The PDK used here is ASAP7 with modified .lib files: the timing, capacitance and power values were changed, while the .lef, .gds and wire RC files are unchanged. All results below are for the modified .lib, and differ from what the original PDK gives.

<file path="config.mk">
export PLATFORM = asap7
export DESIGN_NAME = capture_controller
export DESIGN_NICKNAME = d
export VERILOG_FILES = /design/src/rtl/la_pkg.sv /design/src/rtl/shift_sampler.sv /design/src/rtl/capture_controller.sv
export SDC_FILE = /design/constraint.sdc
export NUM_CORES = 1
export LEC_CHECK = 0
export ABC_AREA = 1
export BC_NLDM_LIB_FILES = /design/modified/asap7sc7p5t_AO_RVT_FF_nldm_211120.lib /design/modified/asap7sc7p5t_INVBUF_RVT_FF_nldm_220122.lib /design/modified/asap7sc7p5t_OA_RVT_FF_nldm_211120.lib /design/modified/asap7sc7p5t_SIMPLE_RVT_FF_nldm_211120.lib /design/modified/asap7sc7p5t_SEQ_RVT_FF_nldm_220123.lib
export BUFFER_PORTS_ARGS = -buffer_cell BUFx2_ASAP7_75t_R
export CAP_MARGIN = 30
export CORE_UTILIZATION = 40
export CORNER = BC
export DETAILED_ROUTE_END_ITERATION = 7
export GPL_ROUTABILITY_DRIVEN = 1
export HOLD_SLACK_MARGIN = 8.0
export MAX_ROUTING_LAYER = M5
export PLACE_DENSITY = 0.57
export SLEW_MARGIN = 10
export SYNTH_ARGS = -nofsm -noshare
export SYNTH_HDL_FRONTEND = slang
export SYNTH_HIERARCHICAL = 1
export SYNTH_MINIMUM_KEEP_SIZE = 0
export SYNTH_SLANG_ARGS = --single-unit
</file>
<file path="constraint.sdc">
# times in ps, capacitances in fF
create_clock -name clk -period 230 [get_ports clk]
set_input_delay 0 -clock clk [delete_from_list [all_inputs] [get_ports clk]]
set_output_delay 0 -clock clk [all_outputs]
set_load 10 [all_outputs]
</file>
<file path="src/rtl/la_pkg.sv">
`default_nettype none
// ============================================================================
// Module      : la_pkg
// Description : Shared definitions for the logic-analyzer capture path.
//               Holds the controller state encoding, the config register
//               addresses, default sizing and the effective-length helper.
// Revision    : 1.0 - initial release
// ============================================================================
package la_pkg;

  // Default sizing of the capture path
  localparam int LA_WIDTH   = 4;   // probe channels
  localparam int LA_DEPTH   = 16;  // sample buffer entries (power of two)
  localparam int LA_PRESC_W = 8;   // prescaler width

  // Controller state encoding (visible on the state output)
  typedef enum logic [1:0] {
    ST_IDLE    = 2'd0,
    ST_ARMED   = 2'd1,
    ST_CAPTURE = 2'd2,
    ST_DONE    = 2'd3
  } la_state_t;

  // Config register addresses
  localparam logic [1:0] CFG_MASK  = 2'd0;
  localparam logic [1:0] CFG_PRESC = 2'd1;
  localparam logic [1:0] CFG_LEN   = 2'd2;

  // Effective capture length: a programmed length of zero, or one that does
  // not fit in the buffer, means "fill the whole buffer".
  function automatic int unsigned eff_len(input int unsigned length,
                                          input int unsigned depth);
    if ((length == 0) || (length > depth)) begin
      return depth;
    end
    return length;
  endfunction

endpackage
`default_nettype wire

</file>
<file path="src/rtl/shift_sampler.sv">
`default_nettype none
// ============================================================================
// Module      : shift_sampler
// Description : DEPTH-stage register chain on the raw probe inputs. Stage 0
//               is the input registered once, stage k is registered k+1
//               times. Also serves as the synchroniser for the pin inputs.
// Revision    : 1.0 - initial release
//
// Ports
//   clk     in   clock
//   rst_n   in   asynchronous active-low reset, clears every stage
//   in_data in   WIDTH raw probe inputs
//   taps    out  DEPTH x WIDTH delayed copies of in_data
// ============================================================================
module shift_sampler #(
  parameter int WIDTH = 4,
  parameter int DEPTH = 2
) (
  input  logic                          clk,
  input  logic                          rst_n,
  input  logic [WIDTH-1:0]              in_data,
  output logic [DEPTH-1:0][WIDTH-1:0]   taps
);

  always_ff @(posedge clk or negedge rst_n) begin
    if (!rst_n) begin
      taps <= '0;
    end else begin
      taps[0] <= in_data;
      for (int i = 1; i < DEPTH; i++) begin
        taps[i] <= taps[i-1];
      end
    end
  end

endmodule
`default_nettype wire

</file>
<file path="src/rtl/capture_controller.sv">
`default_nettype none
// ============================================================================
// Module      : capture_controller
// Description : Logic-analyzer capture sequencer. Holds trigger mask,
//               prescaler and length configuration, arms on command, waits
//               for an edge on the masked channels, fills a flop-based sample
//               buffer every prescale+1 cycles and then drains it through a
//               request/valid read port.
// Revision    : 1.0 - initial release
//
// Ports
//   clk        in   clock
//   rst_n      in   asynchronous active-low reset
//   in_data    in   WIDTH raw probe inputs
//   cfg_we     in   config write strobe (honoured in IDLE only)
//   cfg_addr   in   0 = trig_mask, 1 = prescale, 2 = length
//   cfg_wdata  in   config data, upper bits ignored
//   arm        in   single-cycle arm command
//   abort      in   single-cycle abort command (wins over arm)
//   rd_req     in   read one buffered sample (DONE only)
//   rd_valid   out  rd_data valid this cycle
//   rd_data    out  buffered sample
//   state      out  FSM state (IDLE/ARMED/CAPTURE/DONE)
//   trig_chan  out  channels that changed on the trigger cycle
// ============================================================================
module capture_controller
  import la_pkg::*;
#(
  parameter int WIDTH   = LA_WIDTH,
  parameter int DEPTH   = LA_DEPTH,
  parameter int PRESC_W = LA_PRESC_W
) (
  input  logic             clk,
  input  logic             rst_n,
  input  logic [WIDTH-1:0] in_data,
  input  logic             cfg_we,
  input  logic [1:0]       cfg_addr,
  input  logic [7:0]       cfg_wdata,
  input  logic             arm,
  input  logic             abort,
  input  logic             rd_req,
  output logic             rd_valid,
  output logic [WIDTH-1:0] rd_data,
  output logic [1:0]       state,
  output logic [WIDTH-1:0] trig_chan
);

  // Buffer index width and length width (length must be able to hold DEPTH)
  localparam int AW    = $clog2(DEPTH);
  localparam int LEN_W = AW + 1;

  localparam logic [LEN_W-1:0]   LEN_ONE   = LEN_W'(1);
  localparam logic [PRESC_W-1:0] PRESC_ONE = PRESC_W'(1);
  localparam logic [AW-1:0]      PTR_ONE   = AW'(1);

  // --------------------------------------------------------------------------
  // Input sampling: now = in_data registered once, prev = registered twice
  // --------------------------------------------------------------------------
  logic [1:0][WIDTH-1:0] taps;
  logic [WIDTH-1:0]      now_q;
  logic [WIDTH-1:0]      prev_q;
  logic [WIDTH-1:0]      edge_vec;

  shift_sampler #(
    .WIDTH (WIDTH),
    .DEPTH (2)
  ) u_sampler (
    .clk     (clk),
    .rst_n   (rst_n),
    .in_data (in_data),
    .taps    (taps)
  );

  // --------------------------------------------------------------------------
  // Registers
  // --------------------------------------------------------------------------
  la_state_t            cur_state;
  la_state_t            next_state;

  logic [WIDTH-1:0]     trig_mask;
  logic [PRESC_W-1:0]   prescale;
  logic [LEN_W-1:0]     length_q;
  logic [LEN_W-1:0]     len;

  logic [PRESC_W-1:0]   presc_cnt;
  logic [LEN_W-1:0]     wr_cnt;
  logic [AW-1:0]        rd_ptr;
  logic [WIDTH-1:0]     sample_buf [DEPTH];

  // Decoded actions for the datapath, produced alongside next_state
  logic                 do_trigger;
  logic                 do_sample;
  logic                 capture_tick;
  logic                 do_read;
  logic                 read_last;
  logic                 arm_entry;

  assign now_q    = taps[0];
  assign prev_q   = taps[1];
  assign edge_vec = (now_q ^ prev_q) & trig_mask;

  assign len       = LEN_W'(eff_len(32'(length_q), 32'(DEPTH)));
  assign read_last = ({1'b0, rd_ptr} == (len - LEN_ONE));

  assign state = cur_state;

  // --------------------------------------------------------------------------
  // FSM state register
  // --------------------------------------------------------------------------
  always_ff @(posedge clk or negedge rst_n) begin
    if (!rst_n) begin
      cur_state <= ST_IDLE;
    end else begin
      cur_state <= next_state;
    end
  end

  // --------------------------------------------------------------------------
  // Next-state and action decode. abort overrides every other event,
  // including a same-cycle arm, sample or read.
  // --------------------------------------------------------------------------
  always_comb begin
    next_state   = cur_state;
    do_trigger   = 1'b0;
    do_sample    = 1'b0;
    capture_tick = 1'b0;
    do_read      = 1'b0;
    arm_entry    = 1'b0;

    if (abort) begin
      next_state = ST_IDLE;
    end else begin
      case (cur_state)
        ST_IDLE: begin
          if (arm) begin
            next_state = ST_ARMED;
            arm_entry  = 1'b1;
          end
        end

        ST_ARMED: begin
          // With an all-zero mask no edge can ever qualify, so the capture
          // is forced immediately. Config is frozen while armed, so this
          // can only fire on the first ARMED cycle.
          if ((edge_vec != '0) || (trig_mask == '0)) begin
            do_trigger = 1'b1;
            next_state = (len == LEN_ONE) ? ST_DONE : ST_CAPTURE;
          end
        end

        ST_CAPTURE: begin
          capture_tick = 1'b1;
          if (presc_cnt == prescale) begin
            do_sample = 1'b1;
            if ((wr_cnt + LEN_ONE) == len) begin
              next_state = ST_DONE;
            end
          end
        end

        ST_DONE: begin
          if (rd_req) begin
            do_read = 1'b1;
            if (read_last) begin
              next_state = ST_IDLE;
            end
          end
        end

        default: begin
          next_state = ST_IDLE;
        end
      endcase
    end
  end

  // --------------------------------------------------------------------------
  // Config, counters, sample buffer and read port
  // --------------------------------------------------------------------------
  always_ff @(posedge clk or negedge rst_n) begin
    if (!rst_n) begin
      trig_mask <= '1;
      prescale  <= '0;
      length_q  <= '0;
      presc_cnt <= '0;
      wr_cnt    <= '0;
      rd_ptr    <= '0;
      trig_chan <= '0;
      rd_valid  <= 1'b0;
      rd_data   <= '0;
      for (int i = 0; i < DEPTH; i++) begin
        sample_buf[i] <= '0;
      end
    end else begin
      rd_valid <= 1'b0;

      // Config is only writable while idle so a running capture cannot be
      // reshaped underneath itself.
      if (cfg_we && (cur_state == ST_IDLE)) begin
        case (cfg_addr)
          CFG_MASK:  trig_mask <= cfg_wdata[WIDTH-1:0];
          CFG_PRESC: prescale  <= cfg_wdata[PRESC_W-1:0];
          CFG_LEN:   length_q  <= cfg_wdata[LEN_W-1:0];
          default:   ;
        endcase
      end

      if (arm_entry) begin
        rd_ptr <= '0;
      end

      // The trigger cycle itself supplies sample 0
      if (do_trigger) begin
        sample_buf[0] <= now_q;
        trig_chan     <= edge_vec;
        wr_cnt        <= LEN_ONE;
        presc_cnt     <= '0;
      end

      if (do_sample) begin
        sample_buf[wr_cnt[AW-1:0]] <= now_q;
        wr_cnt                     <= wr_cnt + LEN_ONE;
        presc_cnt                  <= '0;
      end else if (capture_tick) begin
        presc_cnt <= presc_cnt + PRESC_ONE;
      end

      // The pointer parks on the last entry instead of running past len-1
      if (do_read) begin
        rd_valid <= 1'b1;
        rd_data  <= sample_buf[rd_ptr];
        if (!read_last) begin
          rd_ptr <= rd_ptr + PTR_ONE;
        end
      end
    end
  end

endmodule
`default_nettype wire

</file>
<file path="asap7_excerpts/config.mk">
# Excerpt of asap7/config.mk
# The design's config.mk overrides what is set with ?=.
export DONT_USE_CELLS          = *x1p*_ASAP7* *xp*_ASAP7*
export DONT_USE_CELLS          += SDF* ICG*
export MIN_ROUTING_LAYER       ?= M2
export MIN_CLK_ROUTING_LAYER   ?= M4
export MAX_ROUTING_LAYER       ?= M7
</file>
<file path="asap7_excerpts/tech.lef">
# Excerpt of asap7/lef/asap7_tech_1x_201209.lef
LAYER M2
  TYPE ROUTING ;
  DIRECTION HORIZONTAL ;
  WIDTH 0.018 ;
  PITCH 0.045 0.036 ;
END M2
LAYER M3
  TYPE ROUTING ;
  DIRECTION VERTICAL ;
  PITCH 0.036 ;
  WIDTH 0.018 ;
END M3
LAYER M4
  TYPE ROUTING ;
  DIRECTION HORIZONTAL ;
  PITCH 0.048 ;
  WIDTH 0.024 ;
END M4
LAYER M5
  TYPE ROUTING ;
  DIRECTION VERTICAL ;
  PITCH 0.048 ;
  WIDTH 0.024 ;
END M5
LAYER M6
  TYPE ROUTING ;
  DIRECTION HORIZONTAL ;
  PITCH 0.064 ;
  WIDTH 0.032 ;
END M6
LAYER M7
  TYPE ROUTING ;
  DIRECTION VERTICAL ;
  PITCH 0.064 ;
  WIDTH 0.032 ;
  TYPE ROUTING ;
  DIRECTION VERTICAL ;
END M7
# Excerpt of asap7/lef/asap7sc7p5t_28_R_1x_220121a.lef
SITE asap7sc7p5t
  CLASS CORE ;
  SIZE 0.054 BY 0.270 ;
END asap7sc7p5t
</file>
<file path="asap7_excerpts/setRC.tcl">
# Excerpt of asap7/setRC.tcl
# Resistance in kohm and capacitance in fF, per um of wire. Final timing uses extracted values instead.
set_layer_rc -layer M2 -resistance 4.62311E-02 -capacitance 1.84542E-01
set_layer_rc -layer M3 -resistance 3.63251E-02 -capacitance 1.53955E-01
set_layer_rc -layer M4 -resistance 2.03083E-02 -capacitance 1.89434E-01
set_layer_rc -layer M5 -resistance 1.93005E-02 -capacitance 1.71593E-01
set_layer_rc -layer M6 -resistance 1.18619E-02 -capacitance 1.76146E-01
set_layer_rc -layer M7 -resistance 1.25311E-02 -capacitance 1.47030E-01
set_wire_rc -signal -resistance 3.23151E-02 -capacitance 1.73323E-01
set_wire_rc -clock -resistance 5.13971E-02 -capacitance 1.44549E-01
</file>
<file path="asap7_excerpts/modified/cells.lib">
/* modified .lib (not the original values) */
/* Excerpt of the modified library that the flow read. Cells: for some kinds of gate, the type with
   the most instances after synthesis of the first run. It also covers part of the worst setup path
   after synthesis of the first run. Delay tables are given for some arcs of that path, cut to the
   rows and columns near its slews and loads. Of an arc's conditions, only those that set its delay
   on the path are kept. The other tables are samples, cut to their first index points. All files
   have the units and conditions of the first. Other cells, attributes and tables are omitted. */
/* /design/modified/asap7sc7p5t_AO_RVT_FF_nldm_211120.lib (modified) */
library (asap7sc7p5t_AO_RVT_FF_nldm_211120) {
  delay_model : table_lookup;
  capacitive_load_unit (1,ff);
  leakage_power_unit : "1pW";
  time_unit : "1ps";
  voltage_unit : "1V";
  nom_voltage : 0.77;
  lu_table_template (delay_template_7x7_x1) {
    variable_1 : input_net_transition;
    variable_2 : total_output_net_capacitance;
  }
  power_lut_template (power_template_7x7_x1) {
    variable_1 : input_transition_time;
    variable_2 : total_output_net_capacitance;
  }
  cell (AO21x1_ASAP7_75t_R) {
    area : 0.08748;
    leakage_power () {
      value : 72.9934;
    }
    pin (Y) {
      direction : output;
      function : "(A1 * A2) + (B)";
      max_capacitance : 46.08;
      timing () {
        related_pin : "A1";
        timing_sense : positive_unate;
        timing_type : combinational;
        cell_rise (delay_template_7x7_x1) {
          index_1 ("5, 10, 20");
          index_2 ("0.72, 1.44");
          values ( \
            "16.1202, 19.094", \
            "17.268, 20.2467", \
            "19.1684, 22.2016" \
          );
        }
      }
      internal_power () {
        related_pin : "B";
        when : "(!A1 * !A2)";
        rise_power (power_template_7x7_x1) {
          index_1 ("5, 10, 20");
          index_2 ("0.72, 1.44");
          values ( \
            "0.191827, 0.200851", \
            "0.182616, 0.190042", \
            "0.177223, 0.183955" \
          );
        }
      }
    }
    pin (A1) {
      direction : input;
      capacitance : 0.514607;
    }
    pin (A2) {
      direction : input;
      capacitance : 0.526364;
    }
    pin (B) {
      direction : input;
      capacitance : 0.526604;
    }
  }
}
/* /design/modified/asap7sc7p5t_INVBUF_RVT_FF_nldm_220122.lib (modified) */
library (asap7sc7p5t_INVBUF_RVT_FF_nldm_211120) {
  lu_table_template (delay_template_7x7_x1) {
    variable_1 : input_net_transition;
    variable_2 : total_output_net_capacitance;
  }
  cell (BUFx2_ASAP7_75t_R) {
    area : 0.0729;
    leakage_power () {
      value : 73.9318;
    }
    pin (Y) {
      direction : output;
      function : "A";
      max_capacitance : 92.16;
    }
    pin (A) {
      direction : input;
      capacitance : 0.571272;
    }
  }
  cell (BUFx6f_ASAP7_75t_R) {
    area : 0.1458;
    pin (Y) {
      direction : output;
      function : "A";
      max_capacitance : 184.32;
      timing () {
        related_pin : "A";
        timing_sense : positive_unate;
        timing_type : combinational;
        cell_fall (delay_template_7x7_x1) {
          index_1 ("5, 10, 20");
          index_2 ("2.88, 5.76, 11.52");
          values ( \
            "10.8458, 12.3625, 14.9113", \
            "12.4295, 13.9352, 16.5029", \
            "15.2898, 16.8188, 19.3394" \
          );
        }
      }
    }
    pin (A) {
      direction : input;
      capacitance : 1.31983;
    }
  }
  cell (INVx1_ASAP7_75t_R) {
    area : 0.04374;
    leakage_power () {
      value : 39.7918;
    }
    pin (Y) {
      direction : output;
      function : "!A";
      max_capacitance : 46.08;
    }
    pin (A) {
      direction : input;
      capacitance : 0.512787;
    }
  }
  cell (INVx6_ASAP7_75t_R) {
    area : 0.11664;
    pin (Y) {
      direction : output;
      function : "!A";
      max_capacitance : 368.64;
      timing () {
        related_pin : "A";
        timing_sense : negative_unate;
        timing_type : combinational;
        cell_rise (delay_template_7x7_x1) {
          index_1 ("20, 40, 80");
          index_2 ("5.76, 11.52");
          values ( \
            "10.6389, 14.6705", \
            "14.0847, 19.4722", \
            "18.866, 26.0983" \
          );
        }
      }
    }
    pin (A) {
      direction : input;
      capacitance : 2.8999;
    }
  }
}
/* /design/modified/asap7sc7p5t_OA_RVT_FF_nldm_211120.lib (modified) */
library (asap7sc7p5t_OA_RVT_FF_nldm_211120) {
  lu_table_template (delay_template_7x7_x1) {
    variable_1 : input_net_transition;
    variable_2 : total_output_net_capacitance;
  }
  cell (OAI21x1_ASAP7_75t_R) {
    area : 0.11664;
    leakage_power () {
      value : 120.878;
    }
    pin (Y) {
      direction : output;
      function : "(!A1 * !A2) + (!B)";
      max_capacitance : 46.08;
      timing () {
        related_pin : "A1";
        timing_sense : negative_unate;
        timing_type : combinational;
        cell_rise (delay_template_7x7_x1) {
          index_1 ("5, 10, 20");
          index_2 ("0.72, 1.44, 2.88");
          values ( \
            "8.15779, 10.2078, 14.1743", \
            "9.76859, 11.7865, 15.7651", \
            "12.4568, 14.9527, 19.2145" \
          );
        }
      }
    }
    pin (A1) {
      direction : input;
      capacitance : 1.01615;
    }
    pin (A2) {
      direction : input;
      capacitance : 0.884714;
    }
    pin (B) {
      direction : input;
      capacitance : 1.13069;
    }
  }
}
/* /design/modified/asap7sc7p5t_SIMPLE_RVT_FF_nldm_211120.lib (modified) */
library (asap7sc7p5t_SIMPLE_RVT_FF_nldm_250407) {
  lu_table_template (delay_template_7x7) {
    variable_1 : input_net_transition;
    variable_2 : total_output_net_capacitance;
  }
  power_lut_template (power_template_7x7) {
    variable_1 : input_transition_time;
    variable_2 : total_output_net_capacitance;
  }
  cell (AND3x1_ASAP7_75t_R) {
    area : 0.08748;
    cell_leakage_power : 46.4273;
    leakage_power () {
      value : 46.4273;
    }
    pin (Y) {
      direction : output;
      function : "(A * B * C)";
      max_capacitance : 46.08;
      timing () {
        related_pin : "A";
        timing_sense : positive_unate;
        timing_type : combinational;
        cell_fall (delay_template_7x7) {
          index_1 ("10, 20, 40");
          index_2 ("0.72, 1.44");
          values ( \
            "12.3424, 14.335", \
            "14.8478, 16.913", \
            "18.2393, 20.3861" \
          );
        }
      }
    }
    pin (A) {
      direction : input;
      capacitance : 0.58799;
    }
    pin (B) {
      direction : input;
      capacitance : 0.551202;
    }
    pin (C) {
      direction : input;
      capacitance : 0.580875;
    }
  }
  cell (NAND2x1_ASAP7_75t_R) {
    area : 0.08748;
    cell_leakage_power : 59.8787;
    leakage_power () {
      value : 59.8787;
    }
    pin (Y) {
      direction : output;
      function : "(!A) + (!B)";
      max_capacitance : 46.08;
    }
    pin (A) {
      direction : input;
      capacitance : 1.03582;
    }
    pin (B) {
      direction : input;
      capacitance : 1.03733;
    }
  }
  cell (NAND2x2_ASAP7_75t_R) {
    area : 0.1458;
    pin (Y) {
      direction : output;
      function : "(!A) + (!B)";
      max_capacitance : 92.16;
      timing () {
        related_pin : "A";
        timing_sense : negative_unate;
        timing_type : combinational;
        cell_rise (delay_template_7x7) {
          index_1 ("10, 20");
          index_2 ("2.88, 5.76");
          values ( \
            "15.7023, 21.1415", \
            "20.2238, 25.8983" \
          );
        }
      }
    }
    pin (A) {
      direction : input;
      capacitance : 2.01513;
    }
    pin (B) {
      direction : input;
      capacitance : 2.13289;
    }
  }
  cell (NOR2x1_ASAP7_75t_R) {
    area : 0.08748;
    cell_leakage_power : 49.5427;
    leakage_power () {
      value : 49.5427;
    }
    pin (Y) {
      direction : output;
      function : "(!A * !B)";
      max_capacitance : 46.08;
      internal_power () {
        related_pin : "B";
        rise_power (power_template_7x7) {
          index_1 ("5, 10, 20");
          index_2 ("0.72, 1.44, 2.88");
          values ( \
            "0.815888, 0.834743, 0.849908", \
            "0.794924, 0.810561, 0.831167", \
            "0.79122, 0.799154, 0.812295" \
          );
        }
      }
    }
    pin (A) {
      direction : input;
      capacitance : 0.827974;
    }
    pin (B) {
      direction : input;
      capacitance : 0.839184;
    }
  }
  cell (NOR2x2_ASAP7_75t_R) {
    area : 0.1458;
    pin (Y) {
      direction : output;
      function : "(!A * !B)";
      max_capacitance : 92.16;
      timing () {
        related_pin : "B";
        timing_sense : negative_unate;
        timing_type : combinational;
        cell_rise (delay_template_7x7) {
          index_1 ("5, 10, 20, 40");
          index_2 ("1.44, 2.88, 5.76, 11.52");
          values ( \
            "6.45557, 8.55368, 12.5901, 20.5155", \
            "7.92917, 10.1543, 14.2083, 22.16", \
            "9.81297, 12.7604, 17.5324, 25.5248", \
            "12.3408, 16.1616, 22.4084, 32.1314" \
          );
        }
      }
    }
    pin (A) {
      direction : input;
      capacitance : 1.60232;
    }
    pin (B) {
      direction : input;
      capacitance : 1.6922;
    }
  }
  cell (OR4x1_ASAP7_75t_R) {
    area : 0.10206;
    cell_leakage_power : 49.8518;
    leakage_power () {
      value : 49.8518;
    }
    pin (Y) {
      direction : output;
      function : "(A) + (B) + (C) + (D)";
      max_capacitance : 46.08;
      timing () {
        related_pin : "A";
        timing_sense : positive_unate;
        timing_type : combinational;
        cell_rise (delay_template_7x7) {
          index_1 ("5, 10, 20");
          index_2 ("0.72, 1.44");
          values ( \
            "11.6802, 14.0918", \
            "13.349, 15.7636", \
            "15.6496, 18.1122" \
          );
        }
      }
    }
    pin (A) {
      direction : input;
      capacitance : 0.538683;
    }
    pin (B) {
      direction : input;
      capacitance : 0.503189;
    }
    pin (C) {
      direction : input;
      capacitance : 0.502114;
    }
    pin (D) {
      direction : input;
      capacitance : 0.516963;
    }
  }
  cell (TIEHIx1_ASAP7_75t_R) {
    area : 0.04374;
    cell_leakage_power : 1.04646;
    leakage_power () {
      value : 1.04646;
    }
    pin (H) {
      direction : output;
      function : "1";
    }
  }
  cell (XOR2x1_ASAP7_75t_R) {
    area : 0.17496;
    pin (Y) {
      direction : output;
      function : "(A * !B) + (!A * B)";
      max_capacitance : 46.08;
      timing () {
        related_pin : "B";
        timing_sense : positive_unate;
        timing_type : combinational;
        when : "!A";
        cell_rise (delay_template_7x7) {
          index_1 ("20, 40, 80");
          index_2 ("1.44, 2.88, 5.76");
          values ( \
            "18.7044, 22.4823, 29.8136", \
            "21.6052, 25.3571, 32.6195", \
            "25.1838, 28.9922, 36.3612" \
          );
        }
      }
    }
    pin (A) {
      direction : input;
      capacitance : 1.32635;
    }
    pin (B) {
      direction : input;
      capacitance : 1.3236;
    }
  }
  cell (XOR2x2_ASAP7_75t_R) {
    area : 0.16038;
    cell_leakage_power : 111.981;
    leakage_power () {
      value : 111.981;
    }
    pin (Y) {
      direction : output;
      function : "(A * !B) + (!A * B)";
      max_capacitance : 92.16;
    }
    pin (A) {
      direction : input;
      capacitance : 0.776744;
    }
    pin (B) {
      direction : input;
      capacitance : 0.843757;
    }
  }
}
/* /design/modified/asap7sc7p5t_SEQ_RVT_FF_nldm_220123.lib (modified) */
library (asap7sc7p5t_SEQ_RVT_FF_nldm_220123) {
  lu_table_template (delay_template_7x7) {
    variable_1 : input_net_transition;
    variable_2 : total_output_net_capacitance;
  }
  power_lut_template (passive_power_template_7x1) {
    variable_1 : input_transition_time;
  }
  cell (DFFASRHQNx1_ASAP7_75t_R) {
    area : 0.37908;
    leakage_power () {
      value : 200.205;
    }
    pin (QN) {
      direction : output;
      function : "IQN";
      max_capacitance : 46.08;
      timing () {
        related_pin : "CLK";
        timing_sense : non_unate;
        timing_type : rising_edge;
        cell_rise (delay_template_7x7) {
          index_1 ("5, 10");
          index_2 ("2.88, 5.76");
          values ( \
            "53.7143, 64.9407", \
            "55.4867, 66.7109" \
          );
        }
      }
    }
    pin (CLK) {
      direction : input;
      capacitance : 0.477994;
      internal_power () {
        when : "(!D * !RESETN * !SETN * !QN)";
        rise_power (passive_power_template_7x1) {
          index_1 ("5, 10");
          values ( \
            "0.58872, 0.580202" \
          );
        }
      }
    }
    pin (D) {
      direction : input;
      capacitance : 0.592258;
    }
    pin (RESETN) {
      direction : input;
      capacitance : 0.762764;
    }
    pin (SETN) {
      direction : input;
      capacitance : 1.10624;
    }
    ff (IQN,IQNN) {
      clear : "!SETN";
      clocked_on : "CLK";
      next_state : "!D";
      preset : "!RESETN";
    }
  }
}
</file>
# results with the modified .lib
# Word level (Yosys, flattened, before mapping)
# Index checks and enable logic that the tools add are counted.
classes:
  add_sub_neg: 4
  n_lt_le_gt_ge: 4
  n_eq_ne: 15
  muxes: 43
  bitwise: 4
  reduce_logical: 15
ops:
  columns: ["op", "count"]
  rows:
  - ["$bwmux W64", 1]
  - ["$mux W64", 1]
  - ["$mux W4", 7]
  - ["$mux W8", 3]
  - ["$mux W5", 4]
  - ["$ne A3 B3 Y1 const B", 6]
  - ["$mux W1", 17]
  - ["$bmux W4 S4", 1]
  - ["$demux W4 S4", 1]
  - ["$mux W2", 7]
  - ["$ge A5 B5 Y1 const B", 2]
  - ["$not A4 Y5", 2]
  - ["$add A8 B1 Y8 const B", 1]
  - ["$eq A8 B8 Y1", 1]
  - ["$pmux W2 S4", 1]
  - ["$eq A2 B2 Y1 const B", 3]
  - ["$reduce_and A2 Y1", 3]
  - ["$reduce_and A6 Y1", 1]
  - ["$add A5 B1 Y5 const B", 1]
  - ["$eq A4 B5 Y1", 1]
  - ["$eq A5 B1 Y1 const B", 1]
  - ["$eq A5 B5 Y1", 1]
  - ["$gt A5 B5 Y1 const B", 1]
  - ["$logic_not A5 Y1", 1]
  - ["13 further kinds", 17]
word_totals:
  regBits: 117
  in_bits: 20
  out_inout_bits: 11

# Longest topological paths before layout
# Gate-level depths: netlist of the first run.
logic_depth:
  depth_word: 10
  mapped_depth: 12

# Hierarchy
# The synthesis of the first run kept the hierarchy.
by_module_without_submodules:
  columns: ["module", "instances", "cells_per_inst", "area_each_um2", "seq_area_each_um2"]
  rows:
  - ["capture_controller", 1, 715, 95.936, 41.320]
  - ["shift_sampler", 1, 17, 3.660, 3.033]

# Worst setup path after synthesis of the first run
# No wires, ideal clock.
synth_path:
  kind: "register to register"
  startpoint: "register presc_cnt[0]"
  endpoint: "register sample_buf[60] in the netlist's numbering"
  setup_time_ps: 17.2
  t_arrival_ps: 222.3
  required_time_ps: 212.8
  slack_ps: -9.5
  stages_incl_launch_ff: 12
  synth_period_minus_slack_ps: 239.5
  cell_sequence: "DFFASRHQNx1 -> XOR2x1 -> NOR2x2 -> NAND2x2 -> NOR2x2 -> INVx6 -> NOR2x2 -> AND3x1 -> BUFx6f -> NOR2x2 -> NOR2x2 -> NOR2x2"
synth_via:
  elab_chain_cells: 5
synth_lines:
  columns: ["element", "line_no", "source"]
  rows:
  - ["from (decl)", "capture_controller.sv:85", "logic [PRESC_W-1:0] presc_cnt;"]
  - ["from (signal assigned)", "capture_controller.sv:225", "presc_cnt <= presc_cnt + PRESC_ONE;"]
  - ["$eq A8 B8 Y1", "capture_controller.sv:153", "if (presc_cnt == prescale) begin"]
  - ["$mux W1", "capture_controller.sv:153", null]
  - ["$mux W1", "capture_controller.sv:133", "case (cur_state)"]
  - ["$mux W1", "capture_controller.sv:130", "if (abort) begin"]
  - ["$mux W64", "capture_controller.sv:220", "if (do_sample) begin"]
  - ["to (signal, indexed assignment)", "capture_controller.sv:221", "sample_buf[wr_cnt[AW-1:0]] <= now_q;"]
  - ["to (decl)", "capture_controller.sv:88", "logic [WIDTH-1:0] sample_buf [DEPTH];"]
# No other way between the ends.
# A chain may end at the register's enable or synchronous reset.

# Worst setup path in the final report of the first run
layout_path:
  startpoint: "register length_q[1]"
  endpoint: "register rd_ptr[1]"
layout_via:
  elab_chain_cells: 8
  word_cells_on_any_way: 10
  classes_between: "add/sub: 1; order compare: 1; eq/ne: 1; mux: 5; reduce/logical: 2"
layout_lines:
  columns: ["element", "line_no", "source"]
  rows:
  - ["from (decl)", "capture_controller.sv:82", "logic [LEN_W-1:0] length_q;"]
  - ["from (signal assigned)", "capture_controller.sv:203", "CFG_LEN: length_q <= cfg_wdata[LEN_W-1:0];"]
  - ["$gt A5 B5 Y1 or $logic_not A5 Y1 (tied branches)", "la_pkg.sv:33", "if ((length == 0) || (length > depth)) begin"]
  - ["$logic_or A1 B1 Y1", "la_pkg.sv:33", null]
  - ["$mux W1 or $mux W5 (tied branches)", "la_pkg.sv:33", null]
  - ["$mux W5 *", "la_pkg.sv:36", "return length;"]
  - ["$sub A5 B1 Y5 *", "capture_controller.sv:103", "assign read_last = ({1'b0, rd_ptr} == (len - LEN_ONE));"]
  - ["$eq A4 B5 Y1 *", "capture_controller.sv:103", null]
  - ["$mux W4 *", "capture_controller.sv:232", "if (!read_last) begin"]
  - ["$mux W4 *", "capture_controller.sv:229", "if (do_read) begin"]
  - ["to (signal assigned)", "capture_controller.sv:233", "rd_ptr <= rd_ptr + PTR_ONE;"]
  - ["to (decl)", "capture_controller.sv:87", "logic [AW-1:0] rd_ptr;"]
# Every way passes the cells marked *; elsewhere a longest branch is shown, timed or not.

# Use of the excerpt's cells after synthesis of the first run
synth_cells_by_type:
  columns: ["cell", "count", "area_um2"]
  rows:
  - ["DFFASRHQNx1", 117, 44.352]
  - ["AO21x1", 113, 9.885]
  - ["INVx1", 108, 4.724]
  - ["NOR2x1", 94, 8.223]
  - ["NAND2x1", 72, 6.299]
  - ["OAI21x1", 45, 5.249]
  - ["BUFx2", 27, 1.968]
  - ["XOR2x2", 19, 3.047]
  - ["AND3x1", 18, 1.575]
  - ["OR4x1", 14, 1.429]
  - ["NOR2x2", 13, 1.895]
  - ["XOR2x1", 8, 1.400]
  - ["NAND2x2", 3, 0.437]
  - ["TIEHIx1", 2, 0.087]
  - ["BUFx6f", 1, 0.146]
  - ["INVx6", 1, 0.117]
  - ["other types (14)", 77, 8.763]
  - ["all cells", 732, 99.596]

# Cell delays on the worst setup path before layout of the first run
# No wires, ideal clock.
synth_launch:
  kind: "register to register"
  launch_clk_at_ps: 0.0
synth_path_arcs:
  columns: ["cell", "pins", "edges", "input_transition_ps", "fanout", "load_fF", "arc_delay_ps", "t_out_ps"]
  rows:
  - ["DFFASRHQNx1", "CLK to QN", "rise to rise", 0.0, 5, 4.52, 58.3, 58.3]
  - ["XOR2x1", "B to Y", "rise to rise", 42.7, 1, 1.55, 22.1, 80.5]
  - ["NOR2x2", "A to Y", "rise to fall", 19.3, 1, 1.95, 12.1, 92.5]
  - ["NAND2x2", "A to Y", "fall to rise", 12.9, 8, 5.32, 21.7, 114.2]
  - ["NOR2x2", "A to Y", "rise to fall", 30.1, 5, 5.55, 20.2, 134.4]
  - ["INVx6", "A to Y", "fall to rise", 24.0, 9, 6.50, 11.9, 146.3]
  - ["NOR2x2", "B to Y", "rise to fall", 14.3, 5, 4.90, 13.7, 160.0]
  - ["AND3x1", "A to Y", "fall to fall", 17.8, 1, 1.32, 16.0, 176.0]
  - ["BUFx6f", "A to Y", "fall to fall", 9.7, 5, 6.04, 14.0, 189.9]
  - ["NOR2x2", "B to Y", "fall to rise", 8.0, 4, 6.77, 14.9, 204.9]
  - ["NOR2x2", "B to Y", "rise to fall", 24.9, 1, 1.69, 10.6, 215.4]
  - ["NOR2x2", "B to Y", "fall to rise", 11.8, 1, 0.59, 6.9, 222.3]
synth_path_end:
  t_arrival_ps: 222.3
  required_time_ps: 212.8
  slack_ps: -9.5

# results with the modified .lib
==> results of run 1 <==
logic make-up after synthesis:
family | after synthesis | synth area share (%)
buf+inv | 158 | 8.71
compound gates | 198 | 19.9
flops | 117 | 44.5
other cells | 2 | 0.0878
simple gates | 225 | 21.5
xor+xnor | 32 | 5.27
sequential cells by signal (all words and copies together) (netlist names):
signal,count
wr_cnt,5
rd_valid,1
presc_cnt,8
length_q,5
rd_ptr,4
u_sampler/taps,8
prescale,8
rd_data,4
sample_buf,64
trig_chan,4
trig_mask,4
state,2
worst paths after layout:
check / startpoint / endpoint / slack [ps] / depth (start not counted)
max reg2reg: length_q[1] / rd_ptr[1] / 4 / 11
min: cfg_wdata[6] / prescale[6] / 10 / 7
min in group asynchronous: rst_n / trig_mask[1] / 18 / 8
min reg2reg: u_sampler/taps[2] / u_sampler/taps[6] / 42 / 1
max: length_q[1] / rd_ptr[1] / 4 / 11
max in group asynchronous: rst_n / sample_buf[31] / 154 / 9
timing repair:
action,CTS,global route
endpoints found under the hold margin,150,0
gates resized for setup,1,2
setup endpoints to repair,1,14
pin swaps,0,5
hold buffers,107,0
setup buffers,0,8
stage by stage:
step,util [%],setup WS [ps]
floorplan,-,-7.24
global placement,45.4,8.61
detailed placement,45.4,5.08
CTS,50.5,1.51
global route,50.9,-2.11
finish,50.9,3.83
metal layers:
| metal | GRT usage (%) | vias up | share of wire [%] |
|---|---|---|---|
| M3 | 15.5 | 262 | 50 |
| M4 | 1.96 | 46 | 6.5 |
| M6 | - | 0 | 0 |
| M1 | - | 2762 | - |
| M5 | 1.61 | 0 | 1.9 |
| M2 | 19.3 | 3842 | 42 |
| M7 | - | - | 0 |
tightest hold or removal path: cells and delay by family:
family          cells  cell delay, ps
buf+inv             6              65
compound gates      1              16
area by class of cell:
cell class                      count  area, um^2  share of cell area (%)
Clock inverter                     13        1.21                   0.966
Timing Repair Buffer              194        15.1                    12.1
Multi-Input combinational cell    455        46.7                    37.3
Sequential cell                   117        44.4                    35.4
Clock buffer                       18        3.54                    2.83
Tie cell                          117        5.12                    4.09
Inverter                          121        5.83                    4.66
Tap cell                          116        3.38                    2.70
cells in the final DEF, fill, tap and decap left out, types with 2 or more instances in the layout:
cell type    instances
INVx4                5
DFFASRHQNx1        117
XNOR2x2              5
OAI22x1              9
NOR3x1               7
OAI21x1             45
AOI21x1             10
OA21x2              20
TIEHIx1            117
OR4x1               14
NAND2x2              3
XOR2x2              19
XOR2x1               8
BUFx3               54
NOR2x2              14
BUFx6f               3
AO21x1             113
NOR2x1              93
BUFx2              137
INVx6                3
NAND2x1             72
INVx1              105
BUFx10              16
INVx2                4
AND2x2               2
INVx5                4
AND3x1              17
AND3x4               2
INVx3               12
power groups by stage:
| stage | combinational, W | clock (W) | sequential [W] |
|---|---|---|---|
| 3_5_place_dp | 0.00197 | 0 | 0.00156 |
| 3_3_place_gp | 0.00197 | 0 | 0.00156 |
| 5_1_grt | 0.00227 | 0.00125 | 0.00154 |
| 6_report | 0.00219 | 0.00122 | 0.00153 |
| 2_1_floorplan | 0.00161 | 0 | 0.00156 |
| 4_1_cts | 0.00213 | 0.00123 | 0.00154 |
==> key figures, run 1 <==
Setup path
  • CP max-delay cell: DFFASRHQNx1
  • Buf/Inv on CP: 2
  • Worst EP arrival: 267 ps
  • Most frequent CP cell: NOR2x1
  • Critical path type: flip-flop to flip-flop
  • CP Max Fanout: 5
  • Crit path cell chain: BUFx3 > AND3x1 > NOR2x1 > NOR2x1 > XOR2x2 > NOR3x1 > NOR2x1 > INVx2 > NOR2x1 > NOR2x1 > NOR2x1
  • Critical Path Max Stage Delay: slightly above 60 ps
  • CP Launch Type: flip-flop
  • Critical Path Sink Type: flip-flop
  • WP data required: 271 ps
  • Crit-path leading delay family: simple AND/OR/NAND/NOR gates

CTS
  • CTS buffer count: 17
  • Clock root buffer master: BUFx4
  • Worst skew pair latency: ~58 ps
  • Sink Count: 117
  • Longest Clk Path Bufs: 2
  • CTS tree: built
  • H-tree Lvls: 4
  • Worst-path clk slew: roughly 11 ps

Power
  • Seq pwr share: between 30% and 40%
  • Comb power frac: around 44%
  • Power share of the clock group: 24.6%
  • LEAKAGE: between 60 and 70 nW
  • VDD IR max: 17100 uV
  • Sw Share: ~27%
  • Total Power: 0.00494 W
  • Pwr dens: between 30000 and 40000 nW/um^2
  • Switching Power: roughly 0.0013 W
  • Cell-internal power: 0.00359 W

Finish
  • Filler Cell Count: ~1.3k
  • P&R area growth vs syn: 25.8%
  • Nets: 1043
  • Antenna Cells: 0
  • Fraction of layout cells with a size suffix above 1: between 20 and 30%
  • Post-route cell area: between 100 and 150 um^2
  • Fin cells: roughly 1.2k

Yosys
  • Area share of the largest cell type after synthesis: between 40% and 50%
  • Netlist cell types: 30
  • Dominant cell by count in the synthesized netlist: DFFASRHQNx1
  • Synth Register Bits: approximately 120
  • Synth cell count leaders: 117 x DFFASRHQNx1, 113 x AO21x1, 108 x INVx1, 94 x NOR2x1, 72 x NAND2x1
  • Cell Area, Synth: around 100 um^2
  • Leading area contributor after synthesis: DFFASRHQNx1
  • Mapped Cells: approximately 730
  • YS warnings: 33
  • Sequential area share after synthesis: 44.5%
  • Ys flop type: DFFASRHQNx1
  • Avg Synthesized Cell Area: between 0.1 and 0.15 um^2
  • Post-synthesis async set-or-reset flop share: 100%
  • Top cells by area, synth: DFFASRHQNx1 45%, AO21x1 9.9%, NOR2x1 8.3%

Die
  • Die X: between 15 and 20 um
  • DIE HEIGHT: roughly 18 um
  • Core area: about 250 um^2
  • Initial Util: 40.5%
  • I/O Pins: 31
  • Die ar.: between 300 and 400 um^2
  • # rows: between 50 and 60

Timing
  • Fmax: approximately 4400 MHz
  • Tmin final: 226 ps
  • Final Cycle Share: 98.3%
  • Slew Viols, Final: 0
  • Total Neg Setup Slack: 0 ps
  • Finish-stage setup viols: 0
  • Worst Skew: around 4.4 ps
  • Hold_ws: around 10 ps
  • Final Hold Fails: 0
  • Worst slew margin: 72.2%
  • Measured slew at the worst slew-check pin: 88.8 ps

Routing
  • Drt wl/cell: 1.72 um
  • M4 WL post-DR: around 130 um
  • Antenna Violating Nets Remaining: 0
  • DR WL M3: ~990 um
  • Vias: between 6k and 7k
  • First-pass DRT Iterations: 4
  • Final WL: between 1.5 and 2 mm
  • Initial drt markers: 198
  • M2 Wirelength: 823 um
  • DRC Markers: 0
  • Vias per cell: roughly 6

Placement
  • IO Port Bufs: 30
  • GP Congestion: about 0.6
  • Post-place instance area: between 100 and 150 um^2
  • Placed cells: between 1k and 1.5k
  • DP Wirelength: 1.39 mm

Global routing
  • Number of global-route vias before repair: around 6.3k
  • Largest net degree at the start of global routing: 58
  • First-pass GRT wire length: around 3.2 mm
  • Grt ovf: 0
  • GRT Resource Usage Total: between 10 and 15%

Run status
  • Status: complete, no violations

Worst hold path
  • Hold crit path type: primary input to flip-flop

Flow run
  • MaxCap Viol Count: 0
No activity file was read; power rests on OpenSTA's default activity.
==> run 2, diff against run 1 <==
--- a/config.mk
+++ b/config.mk
@@ -9,13 +9,16 @@
 export BC_NLDM_LIB_FILES = /design/modified/asap7sc7p5t_AO_RVT_FF_nldm_211120.lib /design/modified/asap7sc7p5t_INVBUF_RVT_FF_nldm_220122.lib /design/modified/asap7sc7p5t_OA_RVT_FF_nldm_211120.lib /design/modified/asap7sc7p5t_SIMPLE_RVT_FF_nldm_211120.lib /design/modified/asap7sc7p5t_SEQ_RVT_FF_nldm_220123.lib
 export BUFFER_PORTS_ARGS = -buffer_cell BUFx2_ASAP7_75t_R
 export CAP_MARGIN = 30
-export CORE_UTILIZATION = 40
+export CELL_PAD_IN_SITES_DETAIL_PLACEMENT = 1
+export CELL_PAD_IN_SITES_GLOBAL_PLACEMENT = 2
+export CORE_ASPECT_RATIO = 0.6
+export CORE_UTILIZATION = 38
 export CORNER = BC
 export DETAILED_ROUTE_END_ITERATION = 7
 export GPL_ROUTABILITY_DRIVEN = 1
 export HOLD_SLACK_MARGIN = 8.0
 export MAX_ROUTING_LAYER = M5
-export PLACE_DENSITY = 0.57
+export PLACE_DENSITY_LB_ADDON = 0.1
 export SLEW_MARGIN = 10
 export SYNTH_ARGS = -nofsm -noshare
 export SYNTH_HDL_FRONTEND = slang
# results with the modified .lib
==> key figures, run 2 (synthesized netlist as in run 1, its figures left out) <==
Global routing
  • Largest net degree at the start of global routing: 39
  • Number of global-route vias before repair: approximately 6.9k
  • First-pass GRT wire length: 3.78 mm
  • GRT Resource Usage Total: 11.9%
  • Grt ovf: 0

Die
  • Die X: 22.9 um
  • Core area: about 260 um^2
  • # rows: between 40 and 50
  • DIE HEIGHT: approximately 15 um
  • Initial Util: 38.5%
  • Die ar.: ~330 um^2
  • I/O Pins: 31

Power
  • Total Power: between 0.004 and 0.005 W
  • VDD IR max: 10800 uV
  • Pwr dens: 39700 nW/um^2
  • LEAKAGE: approximately 63 nW

Finish
  • P&R area growth vs syn: 25.6%
  • Largest Register: sample_buf
  • Max FFs per register: between 60 and 70
  • Post-route cell area: roughly 130 um^2
  • Antenna Cells: 0
  • Nets: ~1.0k
  • Commonest cells after routing, fill and taps aside: 139 x BUFx2, 117 x DFFASRHQNx1, 117 x TIEHIx1
  • Post-layout util: just under 50%
  • Fraction of layout cells with a size suffix above 1: a little under a third
  • Commonest non-fill, non-tap cell in the layout: BUFx2
  • Filler Cell Count: about 1.8k

CTS
  • H-tree Lvls: 4
  • Worst skew pair latency: ~58 ps
  • Clock root buffer master: BUFx4
  • Worst-path clk slew: approximately 10 ps
  • CTS buffer count: 17
  • Sink Count: approximately 120
  • Longest Clk Path Bufs: 2
  • CTS tree: built

Timing
  • Final Hold Fails: 0
  • Final Cycle Share: a little over nine tenths
  • Worst Skew: 3.80 ps
  • Fmax: around 4500 MHz
  • Finish-stage setup viols: 0
  • Worst slew margin: approximately 70%
  • Hold_ws: 11.8 ps
  • Tmin final: around 220 ps
  • RSZ-0062 raised after global routing: true
  • Measured slew at the worst slew-check pin: between 100 and 150 ps
  • Slew Viols, Final: 0
  • Total Neg Setup Slack: 0 ps

Setup path
  • Most frequent CP cell: NOR2x1
  • Critical Path Max Stage Delay: about 55 ps
  • CP max-delay cell: DFFASRHQNx1
  • Launch point of the worst path: length_q[0]
  • Worst EP arrival: between 200 and 300 ps
  • Crit-path leading delay family: simple AND/OR/NAND/NOR gates
  • CP Max Fanout: 3
  • Crit path cell chain: BUFx3 > AND3x1 > NOR2x1 > NOR2x1 > XOR2x2 > NOR3x1 > NOR2x1 > INVx2 > NOR2x1 > NOR2x1 > NOR2x1
  • Reg-to-reg startpoint: length_q[0]
  • WP data required: 270 ps
  • Critical path type: flip-flop to flip-flop
  • Buf/Inv on CP: 2
  • CP Launch Type: flip-flop
  • Critical Path Sink Type: flip-flop

Placement
  • IO Port Bufs: 30
  • DP Wirelength: 1.68 mm
  • Post-place instance area: 112 um^2
  • GP Congestion: 0.611

Flow run
  • MaxCap Viol Count: 0

Worst hold path
  • Hold Startpoint: cfg_addr[0]
  • Hold crit path type: primary input to flip-flop

Routing
  • Drt wl/cell: about 2.1 um
  • Vias: ~7.3k
  • Antenna Violating Nets Remaining: 0
  • Initial drt markers: between 100 and 150
  • Final WL: between 2 and 2.5 mm
  • First-pass DRT Iterations: 4
  • DRC Markers: 0
  • Vias per cell: 6.41

Run status
  • Status: complete, no violations
==> run 2: routing by layer <==
metal | GRT usage [%] | routed length [um] | part of all wire [%]
M2 | 23.9 | 1110 | 46
M4 | 2.02 | 144 | 6.0
M5 | 1.75 | 36 | 1.5
M6 | - | 0 | 0
M7 | - | 0 | 0
M3 | 17.0 | 1100 | 46
==> run 2: path summary, 6_finish.rpt <==
path | slack (ps) | depth (start not counted) | to
min in group asynchronous | 19 | 8 | trig_mask[3]
min | 12 | 6 | prescale[0]
max | 7 | 11 | rd_ptr[1]
max in group asynchronous | 153 | 9 | presc_cnt[0]
max reg2reg | 7 | 11 | rd_ptr[1]
min reg2reg | 45 | 1 | u_sampler/taps[6]
==> run 2: tightest hold or removal path, stage by stage <==
cell and delay, ps:
BUFx2 9, BUFx2 12, NAND2x1 9, BUFx3 18, OA21x2 22, BUFx2 12
==> run 2: layout make-up <==
class	instances	area, um^2	area share, %
flip-flops and latches	117	44.4	35.4
clock buffers	18	3.54	2.83
well taps	92	2.68	2.14
inverters	121	5.83	4.66
clock inverters	14	1.01	0.804
tie cells	117	5.12	4.09
multi-input cells	455	46.7	37.3
repair buffers	199	15.9	12.7
==> run 2: what timing repair did <==
item,in CTS,in global routing
hold endpoints to repair,149,0
resized for setup,0,6
endpoints found under the setup margin,0,18
hold buffers,109,0
setup buffers,0,5
==> run 2: power by group <==
group / internal, W / leakage (nW) / switching (W)
logic: 0.00133 / 45.8 / 0.000914
registers: 0.00140 / 13.4 / 0.000131
clock network: 0.000863 / 3.67 / 0.000327
==> run 2: through the flow <==
stage / setup slack [ps] / instances
floorplan: -7.24 / 847
global placement: 10.1 / 987
detailed placement: 8.45 / 987
CTS: 4.48 / 1128
global route: -1.97 / 1133
finish: 6.67 / 1133
